## src/rtl/uart_if.sv

```systemverilog
// Byte-side and serial-side signals of the 8N1 UART.
// The slave modport is the UART itself; master is the user logic.
interface uart_if;
    logic       Rx;
    logic [7:0] data;
    logic       send_data;
    logic       Tx;
    logic       TiP;
    logic       NrD;
    logic [7:0] O_DATA;
    logic       ctrl;

    modport slave (
        input  Rx, data, send_data,
        output Tx, TiP, NrD, O_DATA, ctrl
    );

    modport master (
        output Rx, data, send_data,
        input  Tx, TiP, NrD, O_DATA, ctrl
    );
endinterface

```

## src/rtl/uart.sv

```systemverilog
// Full-duplex 8N1 UART: independent TX and RX engines sharing one
// baud divider; RX input passes through a two-flop synchroniser.
module uart #(
    parameter int BAUD_DIVIDER = 104
) (
    input logic   clk,
    input logic   rst,
    uart_if.slave bus
);
    localparam int CW = (BAUD_DIVIDER < 2) ? 1 : $clog2(BAUD_DIVIDER);
    localparam logic [CW-1:0] LAST = CW'(BAUD_DIVIDER - 1);
    localparam logic [CW-1:0] HALF = CW'(BAUD_DIVIDER / 2);

    typedef enum logic [1:0] {
        TX_IDLE, TX_START, TX_DATA, TX_STOP
    } tx_state_e;

    typedef enum logic [2:0] {
        RX_IDLE, RX_START, RX_DATA, RX_STOP, RX_WAIT_IDLE
    } rx_state_e;

    tx_state_e       tx_state_q;
    logic [CW-1:0]   tx_cnt_q;
    logic [2:0]      tx_bit_q;
    logic [7:0]      tx_sh_q;
    logic            tx_q;
    logic            tip_q;

    rx_state_e       rx_state_q;
    logic [CW-1:0]   rx_cnt_q;
    logic [2:0]      rx_bit_q;
    logic [7:0]      rx_sh_q;
    logic            sync1_q;
    logic            sync2_q;
    logic            nrd_q;
    logic [7:0]      odata_q;
    logic            ctrl_q;

    assign bus.Tx     = tx_q;
    assign bus.TiP    = tip_q;
    assign bus.NrD    = nrd_q;
    assign bus.O_DATA = odata_q;
    assign bus.ctrl   = ctrl_q;

    always_ff @(posedge clk or posedge rst) begin
        if (rst) begin
            tx_state_q <= TX_IDLE;
            tx_cnt_q   <= '0;
            tx_bit_q   <= '0;
            tx_sh_q    <= '0;
            tx_q       <= 1'b1;
            tip_q      <= 1'b0;
        end else begin
            unique case (tx_state_q)
                TX_IDLE: begin
                    if (bus.send_data) begin
                        tx_sh_q    <= bus.data;
                        tx_q       <= 1'b0;
                        tip_q      <= 1'b1;
                        tx_cnt_q   <= '0;
                        tx_state_q <= TX_START;
                    end
                end
                TX_START: begin
                    if (tx_cnt_q == LAST) begin
                        tx_cnt_q   <= '0;
                        tx_bit_q   <= '0;
                        tx_q       <= tx_sh_q[0];
                        tx_sh_q    <= {1'b0, tx_sh_q[7:1]};
                        tx_state_q <= TX_DATA;
                    end else begin
                        tx_cnt_q <= tx_cnt_q + 1'b1;
                    end
                end
                TX_DATA: begin
                    if (tx_cnt_q == LAST) begin
                        tx_cnt_q <= '0;
                        if (tx_bit_q == 3'd7) begin
                            tx_q       <= 1'b1;
                            tx_state_q <= TX_STOP;
                        end else begin
                            tx_q     <= tx_sh_q[0];
                            tx_sh_q  <= {1'b0, tx_sh_q[7:1]};
                            tx_bit_q <= tx_bit_q + 3'd1;
                        end
                    end else begin
                        tx_cnt_q <= tx_cnt_q + 1'b1;
                    end
                end
                TX_STOP: begin
                    if (tx_cnt_q == LAST) begin
                        tx_cnt_q   <= '0;
                        tip_q      <= 1'b0;
                        tx_state_q <= TX_IDLE;
                    end else begin
                        tx_cnt_q <= tx_cnt_q + 1'b1;
                    end
                end
                default: tx_state_q <= TX_IDLE;
            endcase
        end
    end

    always_ff @(posedge clk or posedge rst) begin
        if (rst) begin
            sync1_q    <= 1'b1;
            sync2_q    <= 1'b1;
            rx_state_q <= RX_IDLE;
            rx_cnt_q   <= '0;
            rx_bit_q   <= '0;
            rx_sh_q    <= '0;
            nrd_q      <= 1'b0;
            odata_q    <= '0;
            ctrl_q     <= 1'b0;
        end else begin
            sync1_q <= bus.Rx;
            sync2_q <= sync1_q;
            nrd_q   <= 1'b0;
            unique case (rx_state_q)
                RX_IDLE: begin
                    if (!sync2_q) begin
                        ctrl_q   <= 1'b1;
                        rx_bit_q <= '0;
                        // With no half-bit delay the start bit is confirmed now.
                        if (BAUD_DIVIDER / 2 == 0) begin
                            rx_cnt_q   <= '0;
                            rx_state_q <= RX_DATA;
                        end else begin
                            rx_cnt_q   <= CW'(1);
                            rx_state_q <= RX_START;
                        end
                    end
                end
                RX_START: begin
                    if (rx_cnt_q >= HALF) begin
                        rx_cnt_q <= '0;
                        if (sync2_q) begin
                            ctrl_q     <= 1'b0;
                            rx_state_q <= RX_IDLE;
                        end else begin
                            rx_state_q <= RX_DATA;
                        end
                    end else begin
                        rx_cnt_q <= rx_cnt_q + 1'b1;
                    end
                end
                RX_DATA: begin
                    if (rx_cnt_q == LAST) begin
                        rx_cnt_q <= '0;
                        rx_sh_q  <= {sync2_q, rx_sh_q[7:1]};
                        rx_bit_q <= rx_bit_q + 3'd1;
                        if (rx_bit_q == 3'd7) rx_state_q <= RX_STOP;
                    end else begin
                        rx_cnt_q <= rx_cnt_q + 1'b1;
                    end
                end
                RX_STOP: begin
                    if (rx_cnt_q == LAST) begin
                        rx_cnt_q <= '0;
                        if (sync2_q) begin
                            odata_q    <= rx_sh_q;
                            nrd_q      <= 1'b1;
                            ctrl_q     <= 1'b0;
                            rx_state_q <= RX_IDLE;
                        end else begin
                            rx_state_q <= RX_WAIT_IDLE;
                        end
                    end else begin
                        rx_cnt_q <= rx_cnt_q + 1'b1;
                    end
                end
                RX_WAIT_IDLE: begin
                    if (sync2_q) begin
                        ctrl_q     <= 1'b0;
                        rx_state_q <= RX_IDLE;
                    end
                end
                default: rx_state_q <= RX_IDLE;
            endcase
        end
    end
endmodule

```

## src/flat_wrapper.sv

```systemverilog
// flat-port wrapper written by rule: the top's interface ports become plain ports
module uart_flat 
#(
    parameter int BAUD_DIVIDER = 104
)
  (clk, rst, bus_Rx, bus_data, bus_send_data, bus_Tx, bus_TiP, bus_NrD, bus_O_DATA, bus_ctrl);
  uart_if bus_i ();
  input logic clk;
  input logic rst;
  input wire logic [$bits(bus_i.Rx)-1:0] bus_Rx;
  input wire logic [$bits(bus_i.data)-1:0] bus_data;
  input wire logic [$bits(bus_i.send_data)-1:0] bus_send_data;
  output wire logic [$bits(bus_i.Tx)-1:0] bus_Tx;
  output wire logic [$bits(bus_i.TiP)-1:0] bus_TiP;
  output wire logic [$bits(bus_i.NrD)-1:0] bus_NrD;
  output wire logic [$bits(bus_i.O_DATA)-1:0] bus_O_DATA;
  output wire logic [$bits(bus_i.ctrl)-1:0] bus_ctrl;
  assign bus_i.Rx = bus_Rx;
  assign bus_i.data = bus_data;
  assign bus_i.send_data = bus_send_data;
  assign bus_Tx = bus_i.Tx;
  assign bus_TiP = bus_i.TiP;
  assign bus_NrD = bus_i.NrD;
  assign bus_O_DATA = bus_i.O_DATA;
  assign bus_ctrl = bus_i.ctrl;
  uart #(.BAUD_DIVIDER(BAUD_DIVIDER)) u_core (.clk(clk), .rst(rst), .bus(bus_i));
endmodule
```

## config.mk

```make
export PLATFORM = asap7
export DESIGN_NAME = uart_flat
export DESIGN_NICKNAME = d
export VERILOG_FILES = /design/src/rtl/uart_if.sv /design/src/rtl/uart.sv /design/src/flat_wrapper.sv
export SDC_FILE = /design/constraint.sdc
export NUM_CORES = 1
export LEC_CHECK = 0
export ABC_CLOCK_PERIOD_IN_PS = 1430
export BUFFER_PORTS_ARGS = -buffer_cell BUFx2_ASAP7_75t_R
export CAP_MARGIN = 20
export CORE_MARGIN = 0.5
export CORE_UTILIZATION = 60
export CORNER = WC
export DETAILED_ROUTE_END_ITERATION = 12
export PLACE_DENSITY = 0.87
export SLEW_MARGIN = 15
export SYNTH_ARGS = -nofsm -noshare
export SYNTH_HDL_FRONTEND = slang
export SYNTH_SLANG_ARGS = --single-unit
```

## constraint.sdc

```tcl
# times in ps, capacitances in fF
create_clock -name clk -period 1430 [get_ports clk]
set_input_delay 0 -clock clk [delete_from_list [all_inputs] [get_ports clk]]
set_output_delay 0 -clock clk [all_outputs]
set_load 3 [all_outputs]
```

Word level (Yosys, flattened, before mapping)
Cells that the tools add are included.
{"block": "totals", "input_bits": 12, "word_cells": 114, "out_inout_bits": 12, "ff_bits": 55}
{"block": "classes", "muxes": 50, "addsub": 4, "reduce_logical": 21, "n_eq_ne": 23, "n_lt_le_gt_ge": 1}
{"operator": "$mux W3", "count": 12}
{"operator": "$mux W7", "count": 5}
{"operator": "$mux W8", "count": 4}
{"operator": "$pmux W8 S3", "count": 1}
{"operator": "$pmux W7 S3", "count": 1}
{"operator": "$ne A2 B1 Y1 const B", "count": 9}
{"operator": "$pmux W3 S5", "count": 1}
{"operator": "$add A7 B1 Y7 const B", "count": 2}
{"operator": "$eq A7 B7 Y1 const B", "count": 2}
{"operator": "$pmux W7 S2", "count": 1}
{"operator": "$mux W1", "count": 13}
{"operator": "$mux W2", "count": 6}
{"operator": "$pmux W3 S2", "count": 2}
{"operator": "$reduce_and A4 Y1", "count": 3}
{"operator": "$reduce_and A5 Y1", "count": 2}
{"operator": "$eq A3 B3 Y1 const B", "count": 3}
{"operator": "$reduce_and A3 Y1", "count": 3}
{"operator": "$pmux W2 S4", "count": 1}
{"operator": "$ge A7 B6 Y1 const B", "count": 1}
{"operator": "$add A3 B1 Y3 const B", "count": 2}
{"operator": "$eq A3 B2 Y1 const B", "count": 2}
{"operator": "$ne A2 B2 Y1 const B", "count": 3}
{"operator": "$reduce_and A6 Y1", "count": 1}
{"operator": "$reduce_bool A2 Y1", "count": 3}
{"operator": "13 further kinds", "count": 16}

Depth between registers and ports, before layout
Gate-level depths: netlist of the first run.
{"block": "depth", "ltp_word": 4, "ltp_mapped": 8}

Worst setup path after synthesis of the first run
Ideal clock, no wire load.
{"block": "synth_path", "path_kind": "register to register", "start": "register u_core.tx_cnt_q[1]", "end": "register u_core.tx_sh_q[2]", "setup_ps": 34.0, "slack_ps": 954.6, "required_ps": 1396.0, "stages_incl_launch_ff": 8, "arrival_time_ps": 441.4, "cell_sequence": "DFFASRHQNx1 OR3x1 OR5x1 AO221x1 BUFx6f BUFx12f NAND2x1 OA21x2"}
{"block": "synth_via", "elab_chain_cells": 3, "word_cells_on_any_way": 4, "classes_between": "eq/ne (3); reduce/logical (1)"}
{"element": "start: declaration", "line_no": "uart.sv:23", "text": "logic [CW-1:0] tx_cnt_q;"}
{"element": "start signal: assignment", "line_no": "uart.sv:72", "text": "tx_cnt_q <= tx_cnt_q + 1'b1;"}
{"element": "start signal: assignment", "line_no": "uart.sv:87", "text": "tx_cnt_q <= tx_cnt_q + 1'b1;"}
{"element": "start signal: assignment", "line_no": "uart.sv:96", "text": "tx_cnt_q <= tx_cnt_q + 1'b1;"}
{"element": "$eq A7 B7 Y1 (*)", "line_no": "uart.sv:65, uart.sv:76"}
{"element": "$ne A2 B1 Y1 (no source line)"}
{"element": "$reduce_and A5 Y1 (no source line) (*)"}
{"element": "end signal: assignment", "line_no": "uart.sv:57", "text": "tx_sh_q <= bus.data;"}
{"element": "end signal: assignment", "line_no": "uart.sv:69", "text": "tx_sh_q <= {1'b0, tx_sh_q[7:1]};"}
{"element": "end signal: assignment", "line_no": "uart.sv:83", "text": "tx_sh_q <= {1'b0, tx_sh_q[7:1]};"}
{"element": "end: declaration", "line_no": "uart.sv:25", "text": "logic [7:0] tx_sh_q;"}
Mark *: on every way between the ends. The rest lies on a longest branch, timed or not.
A chain may end at the register's enable or synchronous reset.

Worst setup path after layout of the first run
{"block": "layout_path", "start": "register u_core.tx_cnt_q[0]", "end": "register u_core.tx_sh_q[0]"}
The elaborated chain is that of the path after synthesis.

==> run metrics, run 1 <==
Clock transition at path regs=84 ps; critical path, cell by cell=OR3x1 > OR5x1 > AO221x1 > NAND2x1 > OA21x2; worst slew margin relative to its limit=0.360; Clock Sinks=55; Area after DPL=47.9 um^2; leading cell types in the layout, fill and taps excluded=BUFx2, DFFASRHQNx1, TIEHIx1; MaxCap Viol Count=0; Global Route Usage Sum=0.0988; First-pass DRT Iterations=4; Overflow after GRT=0; most common flop cell mapped by yosys=DFFASRHQNx1; outcome=completed; Setup Buffers After CTS=0; TritonCTS clock tree=built; number of H-tree levels=2; cells after synthesis=299; Worst setup EP type=flip-flop; Post-Synthesis Cell Area=43.5 um^2; Final Critical Period=545 ps; maximum count of clock buffers along a single path=2; startpoint-to-endpoint class of the critical path=flip-flop to flip-flop; worst slack, placed=898 ps; total wire length after detailed routing=667 um; sequential fraction of the synthesis area=0.479; final hold violation count=0; Die Footprint=90.6 um^2; Critical Path Source Type=flip-flop; path type of the worst min-delay path=input port to flip-flop; Boundary Pins=24; remaining design rule violation count=0; Synth cell types=35; width of the chip=9.52 um; number of DRC markers in iteration 0=89; synth warn=1; highest ir drop seen on vdd=0.610 mV; standard cell with the maximum stage delay on the critical path=DFFASRHQNx1; required time of the critical path=1496 ps; data arrival at the endpoint of the critical path=611 ps; Routed WL per cell=1.43 um; setup repair after global routing missed its margin=false; commonest non-fill, non-tap cell in the layout=BUFx2; Antenna Diode Count=0; critical path fanouts, max=16; final non-filler cell area=51.4 um^2; final worst clock skew=15.6 ps; Leak=546 nW; Core ar.=70.5 um^2; tightest hold margin=6.46 ps; Site Rows=31; fraction of layout instances using a drive strength above 1=0.317; Placer Congestion=0.557; via density per instance=6.28; power density over the cells=1770 mW/mm^2; DR WL M3=358 um; Buf/Inv on CP=0; delay of the slowest critical-path stage=145 ps; Total Negative Setup Slacks=0 ps; floorplan die height=9.52 um; Avg Cell Area, Syn=0.146 um^2; initial standard-cell utilization of the core=0.617; master cell of the clock root buffer=BUFx2; WL M4=51 um; pin count of the biggest net entering global routing=28; family with the most delay on the worst path=simple AND/OR/NAND/NOR gates; total clock buffers created by CTS=5; ANT nets after route=0; global-route wire length before repair=1.16 mm; detailed placement HPWL=458 um; # setup viols final=0; final worst-path setup slack=885 ps; via count of the first global-routing pass=2727; Layout Nets=415; f_max=1.84 GHz; total vias in the final route=2927; number of synthesized register bits=55; portion of the clock cycle consumed by the worst path in the final layout=0.381; # port buffers=23; final number of max-transition violations=0; area added between synthesis and finish=18.2%; routed length on M2=245 um; fillers=334; transition at the pin with the smallest max-transition slack=205 ps; fraction of synthesis flops using an asynchronous set or reset pin=1.00; clock latency on the worst-skew pair=95 ps
power breakdown:
part           total (W)  switching (W)  internal (W)
clock          0.0000172      0.0000127    0.00000450
sequential     0.0000426     0.00000727     0.0000353
combinational  0.0000311      0.0000139     0.0000168
metrics by stage:
step | total power [W] | std cells | util
after global placement | 0.0000715 | 425 | 0.679
after floorplan | 0.0000697 | 353 | -
final | 0.0000909 | 466 | 0.729
after CTS | 0.0000907 | 466 | 0.729
after detailed placement | 0.0000723 | 425 | 0.679
after global routing | 0.0000940 | 466 | 0.729
cell families (layout without fill, tap and decap cells):
kind of cell	count (synthesis)	after routing	share of synthesized area
and+or+nand+nor	105	105	0.226
AOI/OAI and AO/OA	82	82	0.206
other	1	55	0.00101
buffers and inverters	52	103	0.0737
DFF	55	55	0.479
xor gates and xnor gates	4	4	0.0147
registers in the layout, indices dropped and copies added (netlist names), 2 cells and up:
register / count
u_core.bus.O_DATA: 8
u_core.rx_bit_q: 3
u_core.rx_cnt_q: 7
u_core.rx_sh_q: 8
u_core.rx_state_q: 3
u_core.tx_bit_q: 3
u_core.tx_cnt_q: 7
u_core.tx_sh_q: 8
u_core.tx_state_q: 2
Yosys cell counts (all sizes together), types with 4 or more instances:
cell type  count  area, um^2
DFFASRHQN     55        20.8
INV           38        1.66
NAND2         34        2.97
OA21          28        2.86
AO21          21        1.85
AND2          17        1.49
OR3           17        1.49
BUF           14        1.55
AOI21         11        1.28
NOR2          10       0.875
OAI21          9        1.05
AND3           7       0.612
OR2            6       0.554
AND4           5       0.525
AOI211         4       0.700
per-layer routing:
| layer | track usage | share of wire | vias up |
|---|---|---|---|
| M7 | 0 | 0 | - |
| M4 | 0.0198 | 0.076 | 17 |
| M3 | 0.213 | 0.54 | 147 |
| M6 | 0 | 0 | 0 |
| M1 | - | - | 1142 |
| M2 | 0.229 | 0.37 | 1621 |
| M5 | 0.0201 | 0.018 | 0 |
tightest hold or removal path, cell delays in order:
cell and delay, ps:
BUFx2 23, BUFx2 26, BUFx2 26, AO21x1 29, OA21x2 34
worst paths after layout:
path,from,endpoint,slack (ps),depth (start not counted)
max,u_core.tx_cnt_q[0],u_core.tx_sh_q[0],885,5
min,bus_data[6],u_core.tx_sh_q[6],6,5
max reg2reg,u_core.tx_cnt_q[0],u_core.tx_sh_q[0],885,5
min reg2reg,u_core.sync1_q,u_core.sync2_q,69,1
max in group asynchronous,rst,u_core.sync2_q,1221,8
min in group asynchronous,rst,u_core.rx_bit_q[2],30,7
final cells by class:
type | instances | area (um^2) | share of cell area
Clock buffer | 5 | 0.365 | 0.00709
Multi-Input combinational cell | 191 | 19.4 | 0.378
Timing Repair Buffer | 57 | 4.16 | 0.0808
Tie cell | 55 | 2.41 | 0.0468
Inverter | 38 | 1.68 | 0.0326
Tap cell | 62 | 1.81 | 0.0352
Sequential cell | 55 | 20.8 | 0.405
Clock inverter | 3 | 0.744 | 0.0145
timing repair:
action / CTS / global route
hold buffers: 33 / 0
endpoints found under the hold margin: 48 / 0
resized for setup: 0 / 0
(Power assumes the default switching activity.)
==> inputs of run 2 (changes only) <==
--- a/config.mk
+++ b/config.mk
@@ -5,7 +5,7 @@
 export SDC_FILE = /design/constraint.sdc
 export NUM_CORES = 1
 export LEC_CHECK = 0
-export ABC_CLOCK_PERIOD_IN_PS = 1430
+export ABC_CLOCK_PERIOD_IN_PS = 539
 export BUFFER_PORTS_ARGS = -buffer_cell BUFx2_ASAP7_75t_R
 export CAP_MARGIN = 20
 export CORE_MARGIN = 0.5
==> constraint.sdc (replaced) <==
# times in ps, capacitances in fF
create_clock -name clk -period 539 [get_ports clk]
set_input_delay 0 -clock clk [delete_from_list [all_inputs] [get_ports clk]]
set_output_delay 0 -clock clk [all_outputs]
set_load 3 [all_outputs]
==> run metrics, run 2 (synthesis results as in run 1) <==
outcome=completed; critical path, cell by cell=OR3x1 > OR5x1 > AO221x1 > NAND2x1 > OA21x2; Leak=561 nW (+2.7%); commonest non-fill, non-tap cell in the layout=BUFx2; Final Critical Period=493 ps (-51.6 ps); delay of the slowest critical-path stage=132 ps (-14 ps); worst slew margin relative to its limit=0.342 (-0.0188); fraction of layout instances using a drive strength above 1=0.332 (+0.0149); highest ir drop seen on vdd=1.89 mV (+210%); portion of the clock cycle consumed by the worst path in the final layout=0.915 (+0.534); transition at the pin with the smallest max-transition slack=211 ps (+6.02 ps); leading cell types in the layout, fill and taps excluded=BUFx2, DFFASRHQNx1, TIEHIx1; Boundary Pins=24 (unchanged); Overflow after GRT=0 (unchanged); Die Footprint=90.6 um^2 (unchanged); Global Route Usage Sum=0.102 (+0.00348); Clock Sinks=55 (unchanged); total clock buffers created by CTS=5 (unchanged); Antenna Diode Count=0 (unchanged); ANT nets after route=0 (unchanged); MaxCap Viol Count=0 (unchanged); Placer Congestion=0.549 (-1.5%); Routed WL per cell=1.45 um (+1.2%); Critical Path Source Type=flip-flop; # setup viols final=0 (unchanged); data arrival at the endpoint of the critical path=558 ps (-52 ps); final number of max-transition violations=0 (unchanged); Worst setup EP type=flip-flop; Setup Buffers After CTS=0 (unchanged); setup repair after global routing missed its margin=false; critical path fanouts, max=16 (unchanged); clock latency on the worst-skew pair=92 ps (-3 ps); TritonCTS clock tree=built; Core ar.=70.5 um^2 (unchanged); power density over the cells=4740 mW/mm^2 (+170%); path type of the worst min-delay path=input port to flip-flop; number of DRC markers in iteration 0=37 (-58%); remaining design rule violation count=0 (unchanged); Total Negative Setup Slacks=0 ps (unchanged); detailed placement HPWL=474 um (+3.3%); total vias in the final route=3014 (+3.0%); Site Rows=31 (unchanged); standard cell with the maximum stage delay on the critical path=DFFASRHQNx1; Layout Nets=424 (+2.2%); First-pass DRT Iterations=4 (unchanged); maximum count of clock buffers along a single path=2 (unchanged); initial standard-cell utilization of the core=0.617 (unchanged); tightest hold margin=9.45 ps (+3.00 ps); via count of the first global-routing pass=2756 (+1.1%); master cell of the clock root buffer=BUFx2; # port buffers=23 (unchanged); width of the chip=9.52 um (unchanged); final hold violation count=0 (unchanged); pin count of the biggest net entering global routing=20 (-29%); f_max=2.03 GHz (+10%); via density per instance=6.35 (+1.0%); startpoint-to-endpoint class of the critical path=flip-flop to flip-flop; required time of the critical path=604 ps (-892 ps); floorplan die height=9.52 um (unchanged); Clock transition at path regs=80 ps (-4 ps); number of H-tree levels=2 (unchanged); final worst clock skew=12.6 ps (-3.00 ps); area added between synthesis and finish=19.4%; total wire length after detailed routing=688 um (+3.1%); global-route wire length before repair=1.20 mm (+3.0%)
-- run 2: stage by stage --
| step | area, um^2 | cells | total power, W | setup WS [ps] | utilization |
|---|---|---|---|---|---|
| 2_1_floorplan | 45.9 | 353 | 0.000184 | 63.6 | - |
| 3_3_place_gp | 48.6 | 435 | 0.000193 | 68.5 | 0.690 |
| 3_5_place_dp | 48.6 | 435 | 0.000195 | 61.0 | 0.690 |
| 4_1_cts | 52.0 | 475 | 0.000245 | 47.4 | 0.737 |
| 5_1_grt | 52.0 | 475 | 0.000255 | 30.7 | 0.737 |
| 6_report | 52.0 | 475 | 0.000246 | 45.7 | 0.737 |
-- run 2: power breakdown --
group | leakage [nW] | internal, W | switching, W
logic | 425 | 0.0000476 | 0.0000425
clock network | 12.6 | 0.0000162 | 0.0000311
registers | 123 | 0.0000934 | 0.0000148
total | 561 | 0.000157 | 0.0000884
-- run 2: worst paths after layout --
check	start	cells past startpoint	slack, ps	to
setup reg to reg	u_core.tx_cnt_q[2]	5	46	u_core.tx_sh_q[6]
hold reg to reg	u_core.sync1_q	1	67	u_core.sync2_q
hold / removal	bus_data[6]	5	9	u_core.tx_sh_q[6]
max in group asynchronous	rst	7	404	u_core.tx_cnt_q[1]
min in group asynchronous	rst	6	14	u_core.bus.Tx
setup / recovery	u_core.tx_cnt_q[2]	5	46	u_core.tx_sh_q[6]
-- run 2: area by class of cell --
class                   instances  area, um^2
clock buffers                   6       0.569
clock inverters                 2       0.423
fillers                       328        18.5
inverters                      38        1.68
multi-input cells             191        19.4
flip-flops and latches         55        20.8
well taps                      62        1.81
tie cells                      55        2.41
repair buffers                 66        4.81
-- run 2: per-layer routing --
metal,track usage,routed length (um)
M7,0,0
M6,0,0
M5,0.0216,13
M4,0.0212,52
M3,0.224,370
M2,0.232,251
-- run 2: worst max-delay path, delay by kind of cell, from the launching register on --
| kind | cells | cell delay, ps |
|---|---|---|
| and+or+nand+nor | 3 | 179 |
| AOI/OAI and AO/OA | 2 | 157 |
| DFF | 1 | 132 |
-- run 2: repair_timing --
action                    4_1_cts  5_1_grt
gates resized for setup         0        0
hold endpoints to repair       38        0
hold buffers                   32        0
==> inputs of run 3 (changes only) <==
==> constraint.sdc (replaced) <==
# times in ps, capacitances in fF
create_clock -name clk -period 539 [get_ports clk]
set_input_delay 80.85 -clock clk [delete_from_list [all_inputs] [get_ports clk]]
set_output_delay 80.85 -clock clk [all_outputs]
set_load 3 [all_outputs]
==> run metrics, run 3 (synthesis results as in run 1) <==
Cell Count Post-Placement=433 (-0.46%); Clock transition at path regs=84 ps (+4 ps); Site Rows=31 (unchanged); Routed WL per cell=1.41 um (-2.4%); portion of the clock cycle consumed by the worst path in the final layout=0.905 (-0.0104); outcome=completed; via density per instance=6.30 (-0.75%); Global Route Usage Sum=0.0928 (-0.00955); remaining design rule violation count=0 (unchanged); total power consumption of the routed design=0.000238 W (-3.3%); total clock buffers created by CTS=5 (unchanged); path type of the worst min-delay path=input port to async pin; Overflow after GRT=0 (unchanged); Clock Sinks=55 (unchanged); width of the chip=9.52 um (unchanged); total vias in the final route=2790 (-7.4%); Final Critical Period=488 ps (-5.63 ps); pin count of the biggest net entering global routing=26 (+30%); startpoint-to-endpoint class of the critical path=flip-flop to flip-flop; MaxCap Viol Count=0 (unchanged); f_max=2.05 GHz (+1.2%); number of gates given a new drive strength after cts=0 (unchanged); via count of the first global-routing pass=2623 (-4.8%); # setup viols final=0 (unchanged); area added between synthesis and finish=13.5%; final cell count without fillers=443 (-6.7%); WL M4=40 um (-23%); total wire length after detailed routing=626 um (-9.0%); final hold violation count=0 (unchanged); TritonCTS clock tree=built; master cell of the clock root buffer=BUFx2; maximum count of clock buffers along a single path=2 (unchanged); Setup Buffers After CTS=0 (unchanged); tightest hold margin=14.1 ps (+4.62 ps); Placer Congestion=0.549 (about the same); fraction of layout instances using a drive strength above 1=0.276 (-0.0561); ANT nets after route=0 (unchanged); required time of the critical path=604 ps (about the same); First-pass DRT Iterations=2 (-2); global-route wire length before repair=1.09 mm (-8.7%); critical path fanouts, max=16 (unchanged); highest ir drop seen on vdd=1.66 mV (-12%); number of DRC markers in iteration 0=31 (-16%); Total Negative Setup Slacks=0 ps (unchanged); Layout Nets=392 (-7.5%); Die Footprint=90.6 um^2 (unchanged); Worst setup EP type=flip-flop; power density over the cells=4820 mW/mm^2 (+1.7%); clock latency on the worst-skew pair=91 ps (about the same); # port buffers=23 (unchanged); final number of max-transition violations=0 (unchanged); worst slew margin relative to its limit=0.360 (+0.0181); initial standard-cell utilization of the core=0.617 (unchanged); transition at the pin with the smallest max-transition slack=205 ps (-5.79 ps); Antenna Diode Count=0 (unchanged); Leak=527 nW (-6.0%); final worst clock skew=13.0 ps (+0.437 ps); floorplan die height=9.52 um (unchanged); DR WL M3=338 um (-8.6%); Core ar.=70.5 um^2 (unchanged); routed length on M2=236 um (-6.0%); Boundary Pins=24 (unchanged); Final Util=0.701 (-0.0362); Critical Path Source Type=flip-flop; number of H-tree levels=2 (unchanged); detailed placement HPWL=478 um (+0.80%); setup repair after global routing missed its margin=false; hold buffers post-CTS=1 (-97%); data arrival at the endpoint of the critical path=552 ps (-6 ps); leading cell types in the layout, fill and taps excluded=DFFASRHQNx1, TIEHIx1, BUFx2
run 3: changes by cell type in the layout (fill, tap and decap cells not counted):
cell and delta:
INVx8 +1, BUFx8 +1, BUFx10 -1, CKINVDCx5p33 -1, INVx5 -1, BUFx2 -32
INVx4 +1
run 3: power by group:
part / leakage, nW / switching, W / internal, W / total (W)
clock network: 12.3 / 0.0000310 / 0.0000150 / 0.0000461
logic: 391 / 0.0000387 / 0.0000438 / 0.0000828
registers: 123 / 0.0000157 / 0.0000934 / 0.000109
run 3: cell type report:
| cell class | instances | area (um^2) |
|---|---|---|
| multi-input cells | 191 | 19.4 |
| clock inverters | 2 | 0.233 |
| clock buffers | 6 | 0.539 |
| tie cells | 55 | 2.41 |
| well taps | 62 | 1.81 |
| fillers | 371 | 21.1 |
| flip-flops and latches | 55 | 20.8 |
| inverters | 38 | 1.68 |
| repair buffers | 34 | 2.48 |
run 3: metrics by stage:
stage               area, um^2  worst slack, ps
floorplan                 45.9             63.6
global placement          48.5             69.4
detailed placement        48.5             62.2
CTS                       49.3             49.8
global route              49.4             30.3
finish                    49.4             51.3
run 3: worst paths after layout:
check / startpoint / end / slack [ps] / cells past startpoint
setup / recovery: u_core.tx_cnt_q[2] / u_core.tx_sh_q[6] / 51 / 5
hold / removal: rst / u_core.tx_bit_q[0] / 14 / 2
setup reg to reg: u_core.tx_cnt_q[2] / u_core.tx_sh_q[6] / 51 / 5
hold reg to reg: u_core.sync1_q / u_core.sync2_q / 58 / 1
max in group asynchronous: rst / u_core.rx_state_q[0] / 368 / 3
min in group clk: bus_data[7] / u_core.tx_sh_q[7] / 24 / 3
run 3: routing by layer:
metal,global-route usage,vias up,part of all wire
M7,0,-,0
M6,0,0,0
M5,0.0192,0,0.018
M4,0.0175,16,0.064
M3,0.197,127,0.54
M2,0.220,1551,0.38
M1,-,1096,-
run 3: worst max-delay path, stage by stage, from the launching register on:
cell and delay [ps]:
DFFASRHQNx1 132, OR3x1 59, OR5x1 80, AO221x1 115, NAND2x1 39, OA21x2 38
